==> config.mk <==
export PLATFORM = asap7
export DESIGN_NAME = serial_sub_311_flat
export DESIGN_NICKNAME = d
export VERILOG_FILES = /design/src/rtl/serial_sub_311_pkg.sv /design/src/rtl/serial_sub_311_if.sv /design/src/rtl/serial_sub_311_fs.sv /design/src/rtl/serial_sub_311.sv /design/src/flat_wrapper.sv
export SDC_FILE = /design/constraint.sdc
export NUM_CORES = 1
export LEC_CHECK = 0
export BUFFER_PORTS_ARGS = -buffer_cell BUFx2_ASAP7_75t_R
export CAP_MARGIN = 20
export CORE_MARGIN = 1
export CORE_UTILIZATION = 51
export CORNER = WC
export CTS_CLUSTER_DIAMETER = 50
export DETAILED_ROUTE_END_ITERATION = 7
export PLACE_DENSITY = 0.78
export SETUP_SLACK_MARGIN = 40.0
export SLEW_MARGIN = 0
export SYNTH_ARGS = -nofsm -noshare
export SYNTH_HDL_FRONTEND = slang
export SYNTH_SLANG_ARGS = --single-unit
==> constraint.sdc <==
# times in ps, capacitances in fF
create_clock -name clk_311 -period 330 [get_ports clk_311]
set_input_delay 16.5 -clock clk_311 [delete_from_list [all_inputs] [get_ports clk_311]]
set_output_delay 16.5 -clock clk_311 [all_outputs]
set_load 1 [all_outputs]
==> src/rtl/serial_sub_311_pkg.sv <==
`default_nettype none
// ============================================================================
//  Module   : serial_sub_311_pkg
//  Purpose  : Shared state encodings and default width for the bit-serial
//             subtractor.
//  Revision : 1.0  initial release
// ============================================================================
package serial_sub_311_pkg;

    localparam int SUB_W_311 = 8;

    typedef enum logic [1:0] {
        S_IDLE_311  = 2'b00,
        S_SHIFT_311 = 2'b01,
        S_DONE_311  = 2'b10
    } sub_state_t;

endpackage
`default_nettype wire

==> src/rtl/serial_sub_311_if.sv <==
`default_nettype none
// ============================================================================
//  Module   : serial_sub_311_if
//  Purpose  : start/busy/done handshake and operand/result bus of the
//             bit-serial subtractor.
//  Revision : 1.0  initial release
// ============================================================================
interface serial_sub_311_if #(
    parameter int WIDTH = 8
);
    logic             start_311;
    logic [WIDTH-1:0] x_311;
    logic [WIDTH-1:0] y_311;
    logic             busy_311;
    logic             done_311;
    logic [WIDTH-1:0] d_311;
    logic             b_311;

    modport master (
        output start_311, x_311, y_311,
        input  busy_311, done_311, d_311, b_311
    );

    modport slave (
        input  start_311, x_311, y_311,
        output busy_311, done_311, d_311, b_311
    );
endinterface
`default_nettype wire

==> src/rtl/serial_sub_311_fs.sv <==
`default_nettype none
// ============================================================================
//  Module   : hs_311 / fs_311
//  Purpose  : Half-subtractor cell and the full subtractor composed from two
//             of them plus an OR on the borrows.
//  Revision : 1.0  initial release
// ============================================================================
module hs_311 (
    input  wire logic x,
    input  wire logic y,
    output logic      d,
    output logic      bout
);
    assign d    = x ^ y;
    assign bout = ~x & y;
endmodule

module fs_311 (
    input  wire logic x,
    input  wire logic y,
    input  wire logic bin,
    output logic      d,
    output logic      bout
);
    logic w_d1;
    logic w_b1;
    logic w_b2;

    hs_311 u_hs0 (.x(x),    .y(y),   .d(w_d1), .bout(w_b1));
    hs_311 u_hs1 (.x(w_d1), .y(bin), .d(d),    .bout(w_b2));

    assign bout = w_b1 | w_b2;
endmodule
`default_nettype wire

==> src/rtl/serial_sub_311.sv <==
`default_nettype none
// ============================================================================
//  Module   : serial_sub_311
//  Purpose  : Bit-serial WIDTH-bit subtractor, D = X - Y, LSB first, one
//             full-subtractor cell plus a borrow flop.
//  Revision : 1.0  initial release
// ============================================================================
module serial_sub_311
    import serial_sub_311_pkg::*;
#(
    parameter int WIDTH = SUB_W_311
) (
    input  wire logic         clk_311,
    input  wire logic         rst_311,
    serial_sub_311_if.slave   bus
);
    localparam int                 c_cnt_w    = $clog2(WIDTH) + 1;
    localparam logic [c_cnt_w-1:0] c_cnt_last = c_cnt_w'(WIDTH - 1);

    sub_state_t         r_state;
    sub_state_t         w_state_nxt;
    logic [WIDTH-1:0]   r_xs;
    logic [WIDTH-1:0]   r_ys;
    logic [WIDTH-1:0]   r_rs;
    logic [c_cnt_w-1:0] r_cnt;
    logic               r_bf;
    logic [WIDTH-1:0]   r_d;
    logic               r_b;
    logic               w_diff;
    logic               w_bout;
    logic [WIDTH-1:0]   w_rs_nxt;

    fs_311 u_fs (
        .x    (r_xs[0]),
        .y    (r_ys[0]),
        .bin  (r_bf),
        .d    (w_diff),
        .bout (w_bout)
    );

    assign w_rs_nxt = {w_diff, r_rs[WIDTH-1:1]};

    always_ff @(posedge clk_311) begin
        r_state <= w_state_nxt;
    end

    always_comb begin
        w_state_nxt  = r_state;
        bus.busy_311 = 1'b0;
        bus.done_311 = 1'b0;
        if (rst_311) begin
            w_state_nxt = S_IDLE_311;
        end else begin
            case (r_state)
                S_IDLE_311:  if (bus.start_311) w_state_nxt = S_SHIFT_311;
                S_SHIFT_311: if (r_cnt == c_cnt_last) w_state_nxt = S_DONE_311;
                S_DONE_311:  w_state_nxt = S_IDLE_311;
                default:     w_state_nxt = S_IDLE_311;
            endcase
        end
        // Status flags come straight off the state register only.
        bus.busy_311 = (r_state == S_SHIFT_311) || (r_state == S_DONE_311);
        bus.done_311 = (r_state == S_DONE_311);
    end

    always_ff @(posedge clk_311) begin
        if (rst_311) begin
            r_xs  <= '0;
            r_ys  <= '0;
            r_rs  <= '0;
            r_cnt <= '0;
            r_bf  <= 1'b0;
            r_d   <= '0;
            r_b   <= 1'b0;
        end else begin
            case (r_state)
                S_IDLE_311: begin
                    if (bus.start_311) begin
                        r_xs  <= bus.x_311;
                        r_ys  <= bus.y_311;
                        r_rs  <= '0;
                        r_cnt <= '0;
                        r_bf  <= 1'b0;
                    end
                end
                S_SHIFT_311: begin
                    r_rs  <= w_rs_nxt;
                    r_xs  <= r_xs >> 1;
                    r_ys  <= r_ys >> 1;
                    r_bf  <= w_bout;
                    r_cnt <= r_cnt + 1'b1;
                    // Last bit: publish the result including this cycle's diff/borrow.
                    if (r_cnt == c_cnt_last) begin
                        r_d <= w_rs_nxt;
                        r_b <= w_bout;
                    end
                end
                default: begin
                end
            endcase
        end
    end

    assign bus.d_311 = r_d;
    assign bus.b_311 = r_b;

endmodule
`default_nettype wire

==> src/flat_wrapper.sv <==
// flat-port wrapper written by rule: the top's interface ports become plain ports
module serial_sub_311_flat import serial_sub_311_pkg::*;
#(
    parameter int WIDTH = SUB_W_311
)
  (clk_311, rst_311, bus_start_311, bus_x_311, bus_y_311, bus_busy_311, bus_done_311, bus_d_311, bus_b_311);
  serial_sub_311_if #(.WIDTH(WIDTH)) bus_i ();
  input  wire logic clk_311;
  input  wire logic rst_311;
  input wire logic [$bits(bus_i.start_311)-1:0] bus_start_311;
  input wire logic [$bits(bus_i.x_311)-1:0] bus_x_311;
  input wire logic [$bits(bus_i.y_311)-1:0] bus_y_311;
  output wire logic [$bits(bus_i.busy_311)-1:0] bus_busy_311;
  output wire logic [$bits(bus_i.done_311)-1:0] bus_done_311;
  output wire logic [$bits(bus_i.d_311)-1:0] bus_d_311;
  output wire logic [$bits(bus_i.b_311)-1:0] bus_b_311;
  assign bus_i.start_311 = bus_start_311;
  assign bus_i.x_311 = bus_x_311;
  assign bus_i.y_311 = bus_y_311;
  assign bus_busy_311 = bus_i.busy_311;
  assign bus_done_311 = bus_i.done_311;
  assign bus_d_311 = bus_i.d_311;
  assign bus_b_311 = bus_i.b_311;
  serial_sub_311 #(.WIDTH(WIDTH)) u_core (.clk_311(clk_311), .rst_311(rst_311), .bus(bus_i));
endmodule
==> impl_results.md <==
- Total Nets Final: 282
- Starting Density: 52.7%
- Via density: 6.32
- Total grt overflow: 0
- Core Region: 50.0 um2
- Max H-tree Level: 2
- Synth unique cells: 28
- Routed wire length: 537 um
- Share of layout cells above drive strength 1: 56.7%
- Top-area cell type share of the netlist area: 43.1%
- Pwr/cell area: 6310 nW/um2
- Final Hold Fails: 0
- WP data arrival: 397 ps
- Worst setup path class: reg2reg
- 1st-iter DRT viols: 30
- Ports: 30
- Via count: 1992
- Status: finished with violations
- Synthesized area: 26.4 um2
- Failing checks: negative setup slack
- DRT antenna net count: 0
- Leakage: 439 nW
- Fin Clk Skew: 8.97 ps
- CP Data Required Time: 392 ps
- Worst Setup Start Kind: register
- Fillcell total: 222
- Flip-flop and latch area: 11.4 um2
- Setup ws final: -5.08 ps
- Largest net degree at the start of global routing: 16
- TritonCTS buffer count: 5
- Critical Path Fanout Max: 7
- Worst skew pair latency: 84 ps
- Peak Freq: 2980 MHz
- Setup-failing EPs final: 7
- Die X: 9.19 um
- R2r setup slk: -5 ps
- Synthesized net count: 199
- # port buffers: 29
- Core Rows: 26
- Worst Max-Slew Pin Slew: 140 ps
- Hold Path Class: in2reg
- Mapped Avg Cell Area: 0.147 um2
- RSZ-0062 raised after global routing: yes
- Cells after synthesis: 179
- Count of max-cap constraint violations: 0
- Die Area: 84.5 um2
- Layout area overhead: 37.2%
- DRC Markers: 0
- Critical Path Sink Type: register
- Sink Count: 39
- Yosys warnings: 1
- Slew headroom: 56.3%
- DR pass1 iterations: 4
- Final Slew Violations: 0
- Fraction of the yosys area taken by sequential cells: 43.1%
- Overall routing resource usage: 7.95%
- Final Cycle Share: 102%
- N_diodes: 0
- Wire per inst: 1.70 um
- Area of the multi-input gates: 13.6 um2
- #FFs+latches synth: 39
- Synth top area cells: DFFHQNx1, AOI221x1, OA21x2, NAND2x1, OAI22x1
- DP Cell Count: 252
- Overall Power: 0.228 mW
- Final HPWL DP: 311 um
- Non-Filler Instances: 315
- Global-route wire length before repair: 870 um
- CTS tree: done
- GP Congestion: 0.512
- Post-Place Setup Slack: 5.18 ps
- Vias in the first global route: 1938
- CTS max path bufs: 2
- Yosys top cell by area: DFFHQNx1
- Root Buffer: BUFx2
- Die height: 9.19 um
- Max VDD drop: 2.02 mV
- Clock Pin Slew Worst Setup and Hold Paths: 60 ps
- Final min period: 335 ps
## layer usage
metal  vias up  global-route usage (%)  wire [um]
M7           -                       0          0
M6           0                       0          0
M5           0                    2.70         17
M4          23                    2.92         41
M3         114                    16.5        282
M2        1064                    16.4        195
M1         791                       -          -
## cell usage after synthesis
cell / count
AND2x2: 3
AND2x4: 1
AND3x1: 4
AND5x2: 1
AO21x1: 8
AO221x2: 1
AO22x1: 2
AOI21x1: 6
AOI221x1: 14
BUFx12f: 1
BUFx2: 9
BUFx3: 3
BUFx4f: 2
BUFx6f: 2
DFFHQNx1: 39
FAx1: 1
INVx1: 20
INVx8: 1
NAND2x1: 19
NOR2x1: 3
OA211x2: 5
OA21x2: 17
OAI21x1: 1
OAI22x1: 8
OR2x2: 1
OR3x1: 3
OR4x1: 3
XOR2x2: 1
## kinds of logic (layout without fill, tap and decap cells)
| kind of cell | Yosys count | after routing | share of synthesized area, % |
|---|---|---|---|
| compound gates | 62 | 63 | 31.4 |
| flops | 39 | 39 | 43.1 |
| simple gates | 38 | 39 | 13.8 |
| buf+inv | 38 | 120 | 10.3 |
| fa+ha+maj | 1 | 1 | 0.774 |
| xor+xnor | 1 | 1 | 0.608 |
## what timing repair did
item,4_1_cts,5_1_grt
gates cloned,5,0
setup buffers,11,7
endpoints found under the hold margin,17,0
pin swaps,17,21
hold buffers,32,0
endpoints found under the setup margin,40,39
gates resized for setup,25,16
## worst max-delay path: stages, from the launching register on
cell and delay [ps]:
DFFHQNx1 114, BUFx3 44, NAND2x2 30, OR4x2 100
AOI21x1 24
## worst paths after layout
| kind | startpoint | endpoint | cells after the start |
|---|---|---|---|
| hold reg to reg | u_core.bus.d_311[5] | u_core.bus.d_311[5] | 1 |
| setup / recovery | u_core.r_state[1] | u_core.bus.d_311[1] | 4 |
| hold / removal | bus_x_311[7] | u_core.r_xs[7] | 4 |
| setup reg to reg | u_core.r_state[1] | u_core.bus.d_311[1] | 4 |
## layout make-up
type | count | area share [%]
flip-flops and latches | 39 | 31.4
repair buffers | 91 | 21.9
inverters | 21 | 2.82
multi-input cells | 104 | 37.6
well taps | 52 | 4.19
clock buffers | 6 | 1.57
clock inverters | 2 | 0.483
## metrics by stage
step                      utilization [%]  hold slack, ps  instance area, um2  setup TNS [ps]
after floorplan                         -            29.7                26.6               0
after global placement               58.2            65.9                29.1               0
after detailed placement             58.2            66.2                29.1               0
after CTS                            69.3            7.58                34.7               0
after global routing                 72.3            4.21                36.2           -85.5
final                                72.3            7.64                36.2           -24.4
## power by group
part,internal (mW),switching (mW)
Combinational,0.0238,0.0214
Clock,0.0249,0.0392
Sequential,0.115,0.00347
## cells in the final DEF (no fill, tap or decap), types with 4 or more instances in the layout
cell and count:
OA211x2 5, BUFx2 74, OA21x2 18, AND3x1 4, BUFx3 9, AOI21x1 6
NAND2x2 16, OAI22x1 8, DFFHQNx1 39, INVx1 20, AOI221x1 14, AO21x1 8
BUFx6f 10
## sequential cells by signal (all words and copies together), names as in the netlist
signal            cells
u_core.bus.d_311      8
u_core.r_xs           8
u_core.r_ys           8
u_core.r_rs           7
u_core.r_cnt          4
u_core.r_state        2
u_core.bus.b_311      1
u_core.r_bf           1
Power figures use the tool's default switching activity.
